[config.mk]
export PLATFORM = asap7
export DESIGN_NAME = prog_lut
export DESIGN_NICKNAME = d
export VERILOG_FILES = /design/src/rtl/prog_lut_pkg.sv /design/src/rtl/prog_lut_cfg.sv /design/src/rtl/prog_lut.sv
export SDC_FILE = /design/constraint.sdc
export NUM_CORES = 1
export LEC_CHECK = 0
export BUFFER_PORTS_ARGS = -buffer_cell BUFx3_ASAP7_75t_R
export CORE_UTILIZATION = 55
export CORNER = BC
export CTS_CLUSTER_DIAMETER = 50
export DETAILED_ROUTE_END_ITERATION = 7
export PLACE_DENSITY = 0.79
export SLEW_MARGIN = 5
export SYNTH_ARGS = -nofsm -noshare
export SYNTH_HDL_FRONTEND = slang
export SYNTH_SLANG_ARGS = --single-unit
[constraint.sdc]
# times in ps, capacitances in fF
create_clock -name clk -period 200 [get_ports clk]
set_input_delay 20 -clock clk [delete_from_list [all_inputs] [get_ports clk]]
set_output_delay 20 -clock clk [all_outputs]
set_load 5 [all_outputs]
[src/rtl/prog_lut_pkg.sv]
// Shared types and limits for the programmable look-up table.
package prog_lut_pkg;
  localparam int unsigned N_IN_MAX = 6;

  typedef enum logic {
    RUN  = 1'b0,
    LOAD = 1'b1
  } state_e;
endpackage

[src/rtl/prog_lut_cfg.sv]
// Serial table loader: shadow register, bit counter and commit detection.
module prog_lut_cfg
  import prog_lut_pkg::*;
#(
  parameter int unsigned N_IN = 3
) (
  input  logic                 clk,
  input  logic                 rst,
  input  logic                 clear,
  input  logic                 accept,
  input  logic                 cfg_bit,
  output logic                 commit_c,
  output logic [2**N_IN-1:0]   commit_table_c
);
  localparam int unsigned DEPTH = 2 ** N_IN;
  localparam int unsigned CNT_W = $clog2(DEPTH) + 1;

  logic [CNT_W-1:0] count_q, count_d;
  logic [DEPTH-1:0] shadow_q, shadow_d;
  logic             last_c;

  assign last_c = (count_q == CNT_W'(DEPTH - 1));

  // Restart wins over acceptance; the final accepted bit bypasses the shadow.
  always_comb begin
    count_d                   = count_q;
    shadow_d                  = shadow_q;
    commit_c                  = 1'b0;
    commit_table_c            = shadow_q;
    commit_table_c[DEPTH-1]   = cfg_bit;
    if (clear) begin
      count_d  = '0;
      shadow_d = '0;
    end else if (accept) begin
      shadow_d[count_q[N_IN-1:0]] = cfg_bit;
      if (last_c) begin
        commit_c = 1'b1;
        count_d  = '0;
      end else begin
        count_d = count_q + CNT_W'(1);
      end
    end
  end

  always_ff @(posedge clk) begin
    if (rst) begin
      count_q  <= '0;
      shadow_q <= '0;
    end else begin
      count_q  <= count_d;
      shadow_q <= shadow_d;
    end
  end
endmodule

[src/rtl/prog_lut.sv]
// Programmable N_IN-input boolean function with a serially reloadable truth table.
module prog_lut
  import prog_lut_pkg::*;
#(
  parameter int unsigned          N_IN        = 3,
  parameter logic [2**N_IN-1:0]   RESET_TABLE = (2**N_IN)'(8'b0000_0101)
) (
  input  logic            clk,
  input  logic            rst,
  input  logic            cfg_start,
  input  logic            cfg_valid,
  input  logic            cfg_bit,
  output logic            cfg_ready,
  output logic            cfg_done,
  input  logic            in_valid,
  input  logic [N_IN-1:0] in_data,
  output logic            out_valid,
  output logic            out_f
);
  localparam int unsigned DEPTH = 2 ** N_IN;

  state_e           state_q, state_d;
  logic             cfg_ready_q, cfg_ready_d;
  logic             cfg_done_q, cfg_done_d;
  logic             out_valid_q, out_valid_d;
  logic             out_f_q, out_f_d;
  logic [DEPTH-1:0] table_q, table_d;
  logic             accept_c;
  logic             commit_c;
  logic [DEPTH-1:0] commit_table_c;

  // A bit coincident with a (re)start is never taken.
  assign accept_c = cfg_valid && (state_q == LOAD) && !cfg_start;

  prog_lut_cfg #(.N_IN(N_IN)) u_cfg (
    .clk            (clk),
    .rst            (rst),
    .clear          (cfg_start),
    .accept         (accept_c),
    .cfg_bit        (cfg_bit),
    .commit_c       (commit_c),
    .commit_table_c (commit_table_c)
  );

  always_ff @(posedge clk) begin
    if (rst) begin
      state_q <= RUN;
    end else begin
      state_q <= state_d;
    end
  end

  always_comb begin
    state_d = state_q;
    unique case (state_q)
      RUN:  if (cfg_start) state_d = LOAD;
      LOAD: begin
        if (cfg_start)     state_d = LOAD;
        else if (commit_c) state_d = RUN;
      end
      default: state_d = RUN;
    endcase
  end

  // Evaluation always reads the pre-edge table, so a commit takes effect next cycle.
  always_comb begin
    cfg_ready_d = (state_d == LOAD);
    cfg_done_d  = commit_c;
    table_d     = commit_c ? commit_table_c : table_q;
    out_valid_d = in_valid;
    out_f_d     = in_valid ? table_q[in_data] : out_f_q;
  end

  always_ff @(posedge clk) begin
    if (rst) begin
      cfg_ready_q <= 1'b0;
      cfg_done_q  <= 1'b0;
      out_valid_q <= 1'b0;
      out_f_q     <= 1'b0;
      table_q     <= RESET_TABLE;
    end else begin
      cfg_ready_q <= cfg_ready_d;
      cfg_done_q  <= cfg_done_d;
      out_valid_q <= out_valid_d;
      out_f_q     <= out_f_d;
      table_q     <= table_d;
    end
  end

  assign cfg_ready = cfg_ready_q;
  assign cfg_done  = cfg_done_q;
  assign out_valid = out_valid_q;
  assign out_f     = out_f_q;
endmodule

Yosys cells after proc, flatten, opt, wreduce, memory -nomap -nowiden
Index checks and enable logic that the tools add are counted.
- ROM bits: 0
- logic and storage cells: 31
- output and inout port bits: 4
- memory bits (writable): 0
- register bits after elaboration: 24
- memories kept: 0
- latch bits: 0
- bitwise logic cells: 1
- $mul: 0
- eq/ne operators: 1
- reductions and logical operators: 5
- $add $sub $neg: 1
- shift operators: 0
- order comparisons: 3
- muxes and demuxes: 13
- div/mod/pow operators: 0
- operators with widths (cell ; number):
    8-bit bitwise mux ; 1
    3-bit by 4-bit < comparator with 1-bit output (second input constant) ; 2
    1-bit two-way mux ; 8
    4-bit by 1-bit adder with 4-bit output (second input constant) ; 1
    4-bit by 3-bit == test with 1-bit output (second input constant) ; 1
    4-bit two-way mux ; 1
    1-bit binary-select mux with 3-bit select ; 1
    1-bit demux with 3-bit select ; 1
    3-bit by 1-bit >= comparator with 1-bit output (second input constant) ; 1
    1-bit logical AND ; 3
    1-bit case mux with 2 select lines ; 1
    2-bit OR reduction ; 1
    1-bit zero test ; 1
    1-bit NOT ; 1

Depth between registers and ports, before layout
Gate-level depths: netlist (run 1).
- depth in word-level cells: 7
- depth in mapped cells: 6
- mapped depth without buffers: 4

Cells and area by module
A second synthesis (run 1) with hierarchy kept.
- cell total of the unflattened synthesis: 130
- area, all modules: 16.125 um^2
- modules (own cells, without submodules) (module ; area an instance (um^2) ; cells each ; times used ; sequential area each (um^2)):
    prog_lut_cfg ; 8.194 ; 65 ; 1 ; 3.208
    prog_lut ; 7.932 ; 65 ; 1 ; 3.499

Worst setup path before layout (run 1)
Ideal clock, no wire load.
- kind: register -> register
- from: register, netlist name cfg_ready
- to: register table_q[1]
- arrival: 148.8 ps
- cell stages (with the launch flop): 6
- clock period less this slack: 164.0 ps
- setup slack: 36.0 ps
- path through: DFFHQNx1 -> INVx4 -> AND5x2 -> BUFx6f -> AO21x1 -> OA211x2
- RTL lines (element ; RTL line ; source):
    end signal, assigned ; prog_lut.sv:86 ; table_q <= table_d;
    end, declared ; prog_lut.sv:27 ; logic [DEPTH-1:0] table_q, table_d;

Final worst setup path (run 1)
- from: register u_cfg.count_q[1]
- to: register cfg_ready_q (netlist: cfg_ready)
- cells in the longest elaborated chain, start to end: 7
- RTL lines (element ; RTL line ; source):
    start, declared ; prog_lut_cfg.sv:18 ; logic [CNT_W-1:0] count_q, count_d;
    start signal, assigned ; prog_lut_cfg.sv:50 ; count_q <= count_d;
    4-bit by 3-bit == test with 1-bit output ; prog_lut_cfg.sv:22 ; assign last_c = (count_q == CNT_W'(DEPTH - 1));
    1-bit two-way mux ; prog_lut_cfg.sv:36 ; if (last_c) begin
    1-bit two-way mux ; prog_lut_cfg.sv:34 ; end else if (accept) begin
    1-bit two-way mux ; prog_lut_cfg.sv:31 ; if (clear) begin
    1-bit two-way mux ; prog_lut.sv:59 ; else if (commit_c) state_d = RUN;
    1-bit two-way mux ; prog_lut.sv:58 ; if (cfg_start) state_d = LOAD;
    1-bit case mux with 2 select lines ; prog_lut.sv:55 ; unique case (state_q)
    end signal, assigned ; prog_lut.sv:82 ; cfg_ready_q <= cfg_ready_d;
    end, declared ; prog_lut.sv:23 ; logic cfg_ready_q, cfg_ready_d;
Every way passes these cells.
A chain may end at the register's enable or synchronous reset.

==> results_dict.tcl, run 1 <==
set metrics [dict create \
    run_status "finished clean" \
    timing.critical_path.from "u_cfg.count_q[1]" \
    m3_length_um 138 \
    synth_sequential_area_ratio_pct 39.76 \
    post-layout-total-power_uw 316.8 \
    final_layout_size_suffix_gt1_share_pct 37.41 \
    path_clk_slew_ps 29 \
    crit_path_cell_trace "NOR2x2, AND5x2, NAND2x2, OA211x2" \
    fin_skew_ps 2.931 \
    worst-endpoint-required_ps 238 \
    synth_cells 127 \
    synth.area.top_cells "DFFHQNx1_ASAP7_75t_R, OA211x2_ASAP7_75t_R, AO21x1_ASAP7_75t_R" \
    gr-total-overflow 0 \
    power-per-cell-area_mw_per_mm2 16820 \
    holdCritPathClass "primary input to flip-flop" \
    finalWirelength_um 266 \
    unrepaired_setup_endpoints_after_global_routing "false" \
    synth_top_flop_cell "DFFHQNx1_ASAP7_75t_R" \
    tightest_slew_ps 63.48 \
    dieArea_sq_um 56.82 \
    ff2ff_setup_slack_ps 31 \
    netlist.area_leader.share_pct 39.76 \
    cp_data_arrival_time_ps 207 \
    whs_ps 3.039 \
    place_worst_setup_slack_ps 26.12 \
    clk-insertion-delay-late_ps 36 \
    dp.cells 173 \
    postCtsHoldBufs 2 \
    ys_types 29 \
    setup_violations 0 \
    synth_seq_cells 23 \
    cap_viol_max_count 0 \
    final.setup.tns_ps 0 \
    period_minus_slack_ps 168.9 \
    drt.antenna.violating_nets 0 \
    layout_worst_path_cycle_share_pct 84.45 \
    design.core.area_sq_um 29.74 \
    post-cts-setup-buffer-count 0 \
    timing_endpoint_of_the_critical_path "cfg_ready" \
    slew_violations 0 \
    route.vias.total 1086 \
    floorplan.die.width_um 7.538 \
    drt_first_pass_iters 3 \
    grt_start_max_net_pins 14 \
    floorplan.initialDensity_pct 56.72 \
    finalWeightedCongestion 0.5069 \
    synthesized_netlist_net_count 136 \
    critPathCaptureType "flip-flop" \
    tritoncts_clock_tree "done" \
    wl_per_cell_um 1.486 \
    worstSetupPathType "flip-flop to flip-flop" \
    critical_path.slowest_cell "DFFHQNx1_ASAP7_75t_R" \
    post_synth_most_frequent_cells "DFFHQNx1_ASAP7_75t_R, INVx1_ASAP7_75t_R, OA211x2_ASAP7_75t_R" \
    grt_pass1_vias 1024 \
    cts_repair_resize_count 0 \
    synth_top_area_cell "DFFHQNx1_ASAP7_75t_R" \
    antenna_cells_inserted 0 \
    cts_num_sinks 23 \
    routed-wl-m4_um 16 \
    via_per_inst 6.067 \
    cell_area_after_synthesis_sq_um 16.87 \
    timing.critical_path.fanout_max 11 \
    final_net_count 149 \
    critical_path.reg2reg.startpoint "u_cfg.count_q[1]" \
    count_of_placed_standard_cells_in_the_final_layout_fillers_left_out 179 \
    ios 13 \
    die_height_um 7.538 \
    fp_rows 20 \
    hpwlAfterDp_um 208.5 \
    flow.area_growth_from_synthesis_pct 11.67 \
    maxSlewHeadroom_pct 80.16 \
    global_route.usage.total_pct 6.143 \
    critical_path.max_stage_delay_ps 61 \
    drt_drc_violations_left 0 \
    cts_root_buffer "BUFx2_ASAP7_75t_R" \
    postSynth.asyncResetShare_pct 0 \
    filler_cell_count 157 \
    max-vdd-ir-drop_uv 7694 \
    cts_max_level 1 \
    rr_endpoint "cfg_ready" \
    synth.avg_cell_area_sq_um 0.1328 \
    port_buf_inserts 12 \
    cp-start-kind "flip-flop" \
    wirelength_m2_um 105 \
    cts_max_path_buffers 2 \
    post-synth-top-count-cell "DFFHQNx1_ASAP7_75t_R" \
    timing.reg2reg.worst_path_depth 4 \
    achievable-frequency_ghz 5.921 \
    wire_length_of_the_first_global_routing_pass_um 454 \
    first_iter_violations 46 \
    synth-warning-count 1 \
    fin_hold_viols 0 \
    cts_buffers 3 \
    power_leakage_nw 11.58 \
    worst_slack_ps 31.10 \
]
## per-stage QoR
stage          util, %  instance area, sq um
5_1_grt          63.33                 18.84
3_5_place_dp     61.32                 18.24
4_1_cts          63.33                 18.84
6_report         63.33                 18.84
2_1_floorplan        -                 16.87
3_3_place_gp     61.32                 18.24
## cells in the final DEF (no fill, tap or decap), drive strengths merged, types with 2 or more instances in the layout
cell / netlist / layout
AND2: 8 / 8
DFFHQN: 23 / 23
OR5: 3 / 3
AND4: 4 / 4
INV: 22 / 22
OA211: 13 / 13
OR2: 2 / 2
NOR2: 2 / 2
BUF: 7 / 19
AOI211: 2 / 2
NAND2: 7 / 7
AND3: 9 / 9
AOI21: 2 / 2
OR4: 7 / 7
AO21: 10 / 10
## cell families after synthesis
group                     share of synthesized area, %
and+or+nand+nor                                  26.36
AOI/OAI and AO/OA                                21.18
buffers and inverters                            11.75
DFF                                              39.76
xor gates and xnor gates                        0.9507
## metal layers
metal	global-route usage, %	part of all wire (%)
M7	0	0
M6	0	0
M5	2.203	1.9
M4	1.797	6.0
M3	12.46	52
M2	13.49	39
## state kept, by name (all words and copies together), names as in the netlist
register        cells
u_cfg.shadow_q      7
cfg_ready           1
u_cfg.count_q       4
out_f               1
table_q             8
out_valid           1
cfg_done            1
## critical path, delay by kind of cell, from the launching register on
kind / cells / cell delay [ps]
simple gates: 3 / 76
flops: 1 / 61
compound gates: 1 / 32
## how the worst min path moves through the flow
stage / start / to / slack [ps] / cells after the start
final: rst / table_q[3] / 3 / 3
after global routing: cfg_start / u_cfg.count_q[3] / 3 / 3
after CTS: cfg_start / u_cfg.count_q[3] / 3 / 3
after detailed placement: rst / table_q[3] / 32 / 2
after global placement: rst / table_q[4] / 32 / 2
after floorplan: in_valid / out_valid / 23 / 1
## cell type report
class / count / area [sq um] / area share [%]
Multi-Input combinational cell: 75 / 8.179 / 43.42
Sequential cell: 23 / 6.707 / 35.60
Timing Repair Buffer: 15 / 1.283 / 6.811
Tap cell: 40 / 1.166 / 6.192
Inverter: 22 / 1.050 / 5.573
Clock buffer: 4 / 0.4520 / 2.399
## where the power goes
| group | internal (mW) | switching (mW) |
|---|---|---|
| clock network | 0.0544 | 0.0535 |
| registers | 0.174 | 0.00242 |
| logic | 0.0146 | 0.0179 |
(Power assumes the default switching activity.)
==> inputs of run 2 (changes only) <==
--- a/config.mk
+++ b/config.mk
@@ -5,12 +5,13 @@
 export SDC_FILE = /design/constraint.sdc
 export NUM_CORES = 1
 export LEC_CHECK = 0
+export ABC_AREA = 1
 export BUFFER_PORTS_ARGS = -buffer_cell BUFx3_ASAP7_75t_R
 export CORE_UTILIZATION = 55
 export CORNER = BC
 export CTS_CLUSTER_DIAMETER = 50
 export DETAILED_ROUTE_END_ITERATION = 7
-export PLACE_DENSITY = 0.79
+export PLACE_DENSITY = 0.78
 export SLEW_MARGIN = 5
 export SYNTH_ARGS = -nofsm -noshare
 export SYNTH_HDL_FRONTEND = slang
==> constraint.sdc (replaced) <==
# times in ps, capacitances in fF
create_clock -name clk -period 170 [get_ports clk]
set_input_delay 17 -clock clk [delete_from_list [all_inputs] [get_ports clk]]
set_output_delay 17 -clock clk [all_outputs]
set_load 5 [all_outputs]
==> run 2 against run 1 <==
Net effect:
- critical path type unchanged
- non-clock buffer count grew 3
- die area grew 5.1%
- clock skew grew 0.75 ps
- clock power shrank 16%
- sequential share of layout area shrank 2.7 points
- final area grew 8.3%
==> results_dict.tcl, run 2 <==
set metrics [dict create \
    synth-warning-count 1 \
    synth_cells 140 \
    crit_path_cell_trace "NOR2x2, NAND3x2, BUFx3, OR3x2, AOI21x1" \
    ios 13 \
    wl_per_cell_um 1.242 \
    final_layout_size_suffix_gt1_share_pct 29.11 \
    floorplan.die.width_um 7.728 \
    power_switching_uw 89.09 \
    unrepaired_setup_endpoints_after_global_routing "false" \
    synthesized_netlist_net_count 149 \
    synth_top_flop_cell "DFFHQNx1_ASAP7_75t_R" \
    path_clk_slew_ps 28 \
    tritoncts_clock_tree "done" \
    grt_pass1_vias 1147 \
    setup_violations 0 \
    critical_path.max_stage_delay_ps 57 \
    design.core.area_sq_um 30.62 \
    timing.critical_path.fanout_max 9 \
    cts_repair_resize_count 0 \
    power.share.combinational_pct 13.0 \
    postCtsHoldBufs 4 \
    cts_root_buffer "BUFx2_ASAP7_75t_R" \
    postSynth.asyncResetShare_pct 0 \
    drt_drc_violations_left 0 \
    die_height_um 7.728 \
    global_route.usage.total_pct 5.732 \
    hpwlAfterDp_um 205.5 \
    cts_max_path_buffers 2 \
    count_of_placed_standard_cells_in_the_final_layout_fillers_left_out 198 \
    period_minus_slack_ps 156.2 \
    clk-insertion-delay-late_ps 35 \
    synth.avg_cell_area_sq_um 0.1289 \
    first_iter_violations 31 \
    fin_hold_viols 0 \
    highest_count_cells_in_the_layout_ignoring_fill_and_taps "DFFHQNx1_ASAP7_75t_R, INVx1_ASAP7_75t_R, AOI21x1_ASAP7_75t_R" \
    achievable-frequency_ghz 6.400 \
    cell_area_after_synthesis_sq_um 18.05 \
    share_of_total_power_in_sequential_cells_pct 60.4 \
    worstSetupPathType "flip-flop to flip-flop" \
    fin_skew_ps 3.683 \
    power_leakage_nw 11.69 \
    maxSlewHeadroom_pct 82.06 \
    worst-endpoint-required_ps 195 \
    cell_internal_pwr_uw 253.1 \
    synth_seq_cells 23 \
    layout_worst_path_cycle_share_pct 91.91 \
    layout_commonest_cell "DFFHQNx1_ASAP7_75t_R" \
    power-per-cell-area_mw_per_mm2 16780 \
    cts_num_sinks 23 \
    clock_power_share_pct 26.6 \
    finalWirelength_um 246 \
    holdCritPathClass "primary input to flip-flop" \
    synth_top_area_cell "DFFHQNx1_ASAP7_75t_R" \
    run_status "finished clean" \
    cp_data_arrival_time_ps 181 \
    drt.antenna.violating_nets 0 \
    cap_viol_max_count 0 \
    number_of_flip_flops_under_the_largest_register_name 8 \
    dp.cells 190 \
    drt_first_pass_iters 2 \
    post-cts-setup-buffer-count 0 \
    final.setup.tns_ps 0 \
    ys_types 21 \
    post_synth_most_frequent_cells "DFFHQNx1_ASAP7_75t_R, INVx1_ASAP7_75t_R, AOI21x1_ASAP7_75t_R" \
    floorplan.initialDensity_pct 58.95 \
    synth.area.top_cells "DFFHQNx1_ASAP7_75t_R, AOI21x1_ASAP7_75t_R, NOR2x1_ASAP7_75t_R" \
    finalWeightedCongestion 0.4684 \
    synth_sequential_area_ratio_pct 37.16 \
    cp-start-kind "flip-flop" \
    slew_violations 0 \
    tightest_slew_ps 57.42 \
    fp_rows 20 \
    grt_start_max_net_pins 13 \
    via_per_inst 5.753 \
    cts_buffers 3 \
    cpLargestDelayFamily "simple AND/OR/NAND/NOR gates" \
    power_switching_share_pct 26.03 \
    post-layout-total-power_uw 342.2 \
    cts_max_level 1 \
    worst-path-buf-inv 1 \
    max-vdd-ir-drop_uv 9551 \
    post-synth-top-count-cell "DFFHQNx1_ASAP7_75t_R" \
    gr-total-overflow 0 \
    critical_path.slowest_cell "DFFHQNx1_ASAP7_75t_R" \
    final_net_count 168 \
    dieArea_sq_um 59.72 \
    register_bank_with_the_most_flops "table_q" \
    flow.area_growth_from_synthesis_pct 13.00 \
    route.vias.total 1139 \
    port_buf_inserts 12 \
    critPathCaptureType "flip-flop" \
    antenna_cells_inserted 0 \
    wire_length_of_the_first_global_routing_pass_um 454 \
    largestRegisters "table_q (8), u_cfg.shadow_q (7), u_cfg.count_q (4)" \
    netlist.area_leader.share_pct 37.16 \
]
## run 2: changes by cell type in the layout (fill, tap and decap cells not counted), moves of 7 or more
cell                 before  now
OA21x2_ASAP7_75t_R        0   10
OR4x1_ASAP7_75t_R         7    0
OAI21x1_ASAP7_75t_R       0    8
AOI21x1_ASAP7_75t_R       2   16
AND3x1_ASAP7_75t_R        9    1
AND2x2_ASAP7_75t_R        8    0
OA211x2_ASAP7_75t_R      13    1
NOR2x1_ASAP7_75t_R        1   15
NAND2x1_ASAP7_75t_R       6   13
## run 2: cell families (layout without fill, tap and decap cells)
group / count (synthesis) / in the layout / synth area share (%)
AO/OA/AOI/OAI: 46 / 46 / 27.14
AND/OR/NAND/NOR: 45 / 45 / 26.66
buffers and inverters: 26 / 44 / 9.047
flip-flops: 23 / 23 / 37.16
## run 2: layer usage
| metal | track usage, % | vias to the layer above | wire length, um |
|---|---|---|---|
| M7 | 0 | - | 0 |
| M6 | 0 | 0 | 0 |
| M5 | 1.717 | 0 | 4 |
| M4 | 1.472 | 6 | 12 |
| M3 | 12.35 | 28 | 127 |
| M2 | 12.22 | 617 | 102 |
| M1 | - | 488 | - |
## run 2: final timing paths
check | start | endpoint | slack (ps) | cells past startpoint
setup reg to reg | u_cfg.count_q[0] | table_q[4] | 14 | 5
hold reg to reg | out_f | out_f | 47 | 2
hold / removal | in_valid | out_valid | 4 | 4
setup / recovery | u_cfg.count_q[0] | table_q[4] | 14 | 5
## run 2: cell type report
| cell class | instances | area (sq um) |
|---|---|---|
| sequential | 23 | 6.707 |
| multi-input combinational | 91 | 9.710 |
| inverter | 22 | 1.006 |
| clock buffer | 4 | 0.2916 |
| timing repair buffer | 18 | 1.516 |
| fill | 170 | 10.22 |
| tap | 40 | 1.166 |
## run 2: metrics by stage
step / hold slack, ps / setup slack [ps] / area, sq um / utilization, %
2_1_floorplan: 12.85 / 19.08 / 18.05 / -
6_report: 4.232 / 13.76 / 20.40 / 66.62
4_1_cts: 3.926 / 15.67 / 20.40 / 66.62
5_1_grt: 3.578 / 9.293 / 20.40 / 66.62
3_3_place_gp: 25.01 / 21.07 / 19.81 / 64.71
3_5_place_dp: 25.44 / 19.04 / 19.81 / 64.71
## run 2: tightest hold or removal path, cell delays in order
cell,delay [ps]
BUFx2_ASAP7_75t_R,11
BUFx3_ASAP7_75t_R,12
INVx1_ASAP7_75t_R,6
NOR2x1_ASAP7_75t_R,6
## run 2: power by group through the flow
stage               Combinational, mW  Sequential, mW  Clock, mW
global placement               0.0421           0.215          0
floorplan                      0.0317           0.215          0
finish                         0.0444           0.207     0.0912
global route                   0.0461           0.207     0.0987
CTS                            0.0446           0.207     0.0940
detailed placement             0.0425           0.215          0
==> inputs of run 3 (changes only) <==
--- a/config.mk
+++ b/config.mk
@@ -5,13 +5,13 @@
 export SDC_FILE = /design/constraint.sdc
 export NUM_CORES = 1
 export LEC_CHECK = 0
-export ABC_AREA = 1
-export BUFFER_PORTS_ARGS = -buffer_cell BUFx3_ASAP7_75t_R
+export ABC_AREA = 0
+export BUFFER_PORTS_ARGS = -buffer_cell BUFx2_ASAP7_75t_R
 export CORE_UTILIZATION = 55
 export CORNER = BC
 export CTS_CLUSTER_DIAMETER = 50
 export DETAILED_ROUTE_END_ITERATION = 7
-export PLACE_DENSITY = 0.78
+export PLACE_DENSITY = 0.79
 export SLEW_MARGIN = 5
 export SYNTH_ARGS = -nofsm -noshare
 export SYNTH_HDL_FRONTEND = slang
==> run 3 against run 2 <==
Net effect:
- worst hold slack improved by 0.23 ps
- via count decreased by 2.3%
- sequential share of layout area grew 2.9 points
- critical path depth decreased by 1
- power is 2.2% lower
- first-iteration DRC count decreased by 29%
- setup slack worse by 7.2 ps
- critical path type unchanged
- critical endpoint is now cfg_ready
- largest power group unchanged
==> results_dict.tcl, run 3 (synthesis gave the netlist of run 1 again) <==
set metrics [dict create \
    cp_data_arrival_time_ps 198 \
    clk-insertion-delay-late_ps 35 \
    cap_viol_max_count 0 \
    antenna_cells_inserted 0 \
    via_per_inst 6.115 \
    grt_use_m2_pct 11.62 \
    final-seq-area_sq_um 6.707 \
    critical_path.reg2reg.startpoint "u_cfg.count_q[1]" \
    holdCritPathClass "primary input to flip-flop" \
    path_clk_slew_ps 27 \
    achievable-frequency_ghz 6.119 \
    layout_worst_path_cycle_share_pct 96.13 \
    drt_drc_violations_left 0 \
    drt.antenna.violating_nets 0 \
    multi_input_combinational_cell_area_sq_um 8.179 \
    ios 13 \
    power.share.combinational_pct 11.1 \
    rr_endpoint "cfg_ready" \
    tightest_slew_ps 62.72 \
    unrepaired_setup_endpoints_after_global_routing "false" \
    ff2ff_setup_slack_ps 7 \
    tritoncts_clock_tree "done" \
    floorplan.die.width_um 7.538 \
    setup_violations 0 \
    final_net_count 152 \
    maxSlewHeadroom_pct 80.40 \
    dieArea_sq_um 56.82 \
    worst-endpoint-required_ps 204 \
    fin_hold_viols 0 \
    layout.core_utilization_pct 63.09 \
    run_status "finished clean" \
    die_height_um 7.538 \
    share_of_total_power_in_sequential_cells_pct 62.0 \
    route.vias.total 1113 \
    post-cts-setup-buffer-count 0 \
    slew_violations 0 \
    floorplan.initialDensity_pct 56.72 \
    finalWirelength_um 252 \
    period_minus_slack_ps 163.4 \
    highest_count_cells_in_the_layout_ignoring_fill_and_taps "DFFHQNx1_ASAP7_75t_R, INVx1_ASAP7_75t_R, BUFx2_ASAP7_75t_R" \
    cts_buffers 3 \
    wire_length_of_the_first_global_routing_pass_um 422 \
    global_route.usage.m4_pct 1.582 \
    flow.area_growth_from_synthesis_pct 11.24 \
    fp_rows 20 \
    fin_skew_ps 2.660 \
    hpwlAfterDp_um 201.3 \
    timing_endpoint_of_the_critical_path "cfg_ready" \
    final.setup.tns_ps 0 \
    worstSetupPathType "flip-flop to flip-flop" \
    power-per-cell-area_mw_per_mm2 17830 \
    cts_num_sinks 23 \
    finalWeightedCongestion 0.4763 \
    cp-start-kind "flip-flop" \
    first_iter_violations 22 \
    global_route.usage.m3_pct 12.02 \
    register_bank_with_the_most_flops "table_q" \
    timing.critical_path.from "u_cfg.count_q[1]" \
    power_switching_uw 82.61 \
    gr-total-overflow 0 \
    cts_max_path_buffers 2 \
    cts_max_level 1 \
    timing.critical_path.fanout_max 11 \
    max-vdd-ir-drop_uv 9705 \
    grt_pass1_vias 1038 \
    layout_commonest_cell "DFFHQNx1_ASAP7_75t_R" \
    number_of_flip_flops_under_the_largest_register_name 8 \
    global_route.peak_usage_layer "M3" \
    grt_start_max_net_pins 13 \
    cell_internal_pwr_uw 252.0 \
    timing.reg2reg.worst_path_depth 4 \
    clock_power_share_pct 27.0 \
    cts_repair_resize_count 0 \
    design.core.area_sq_um 29.74 \
    filler_cell_count 152 \
    power_leakage_nw 11.50 \
    final_layout_size_suffix_gt1_share_pct 38.73 \
    largestRegisters "table_q (8), u_cfg.shadow_q (7), u_cfg.count_q (4)" \
    wl_per_cell_um 1.385 \
    power_switching_share_pct 24.69 \
    drt_first_pass_iters 4 \
    port_buf_inserts 12 \
    cts_root_buffer "BUFx2_ASAP7_75t_R" \
    global_route.usage.total_pct 5.567 \
    critPathCaptureType "flip-flop" \
]
## run 3: changes by cell type in the layout (fill, tap and decap cells not counted), moves of 5 or more
cell,change
BUFx3_ASAP7_75t_R,-10
OR3x2_ASAP7_75t_R,-5
OA211x2_ASAP7_75t_R,+12
NOR2x1_ASAP7_75t_R,-14
OAI21x1_ASAP7_75t_R,-8
AND3x1_ASAP7_75t_R,+8
AOI21x1_ASAP7_75t_R,-14
BUFx2_ASAP7_75t_R,+10
OA21x2_ASAP7_75t_R,-10
AND2x2_ASAP7_75t_R,+8
OR4x1_ASAP7_75t_R,+7
NAND2x1_ASAP7_75t_R,-7
## run 3: cell type report
cell class | count | share of cell area, %
multi-input combinational | 75 | 43.59
sequential | 23 | 35.74
timing repair buffer | 18 | 7.304
tap | 40 | 6.216
inverter | 22 | 5.594
clock buffer | 4 | 1.554
## run 3: routing by layer
metal	part of all wire (%)	routed length [um]
M2	38	95
M4	6.0	15
M3	54	136
M5	1.6	4
M7	0	0
M6	0	0
## run 3: how the worst min path moves through the flow
stage | cells past startpoint | endpoint | start
after floorplan | 1 | out_valid | in_valid
after global placement | 2 | table_q[3] | rst
after detailed placement | 2 | table_q[4] | rst
after CTS | 3 | table_q[3] | rst
after global routing | 3 | u_cfg.count_q[3] | cfg_start
final | 3 | table_q[4] | rst
## run 3: power groups by stage
stage / registers (mW) / logic [mW] / clock network, mW
CTS: 0.207 / 0.0372 / 0.0927
detailed placement: 0.215 / 0.0360 / 0
finish: 0.207 / 0.0370 / 0.0903
global placement: 0.215 / 0.0355 / 0
floorplan: 0.215 / 0.0264 / 0
global route: 0.208 / 0.0385 / 0.0972
## run 3: per-stage QoR
step / instances / setup slack (ps) / hold WS, ps / area, sq um / total power [mW]
global route: 182 / 1.795 / 4.957 / 18.76 / 0.3433
CTS: 182 / 7.354 / 4.261 / 18.76 / 0.3372
floorplan: 127 / 5.956 / 19.95 / 16.87 / 0.2414
finish: 182 / 6.572 / 4.466 / 18.76 / 0.3346
global placement: 176 / 5.593 / 32.50 / 18.33 / 0.2509
detailed placement: 176 / 3.081 / 32.67 / 18.33 / 0.2515
## run 3: timing repair
action,CTS,global route
hold buffers,2,0
endpoints found under the setup margin,0,0
hold endpoints to repair,4,0
## run 3: worst max-delay path, stage by stage (launching register included)
cell and delay (ps):
DFFHQNx1_ASAP7_75t_R 55, NOR2x2_ASAP7_75t_R 12, AND5x2_ASAP7_75t_R 43, NAND2x2_ASAP7_75t_R 20
OA211x2_ASAP7_75t_R 32
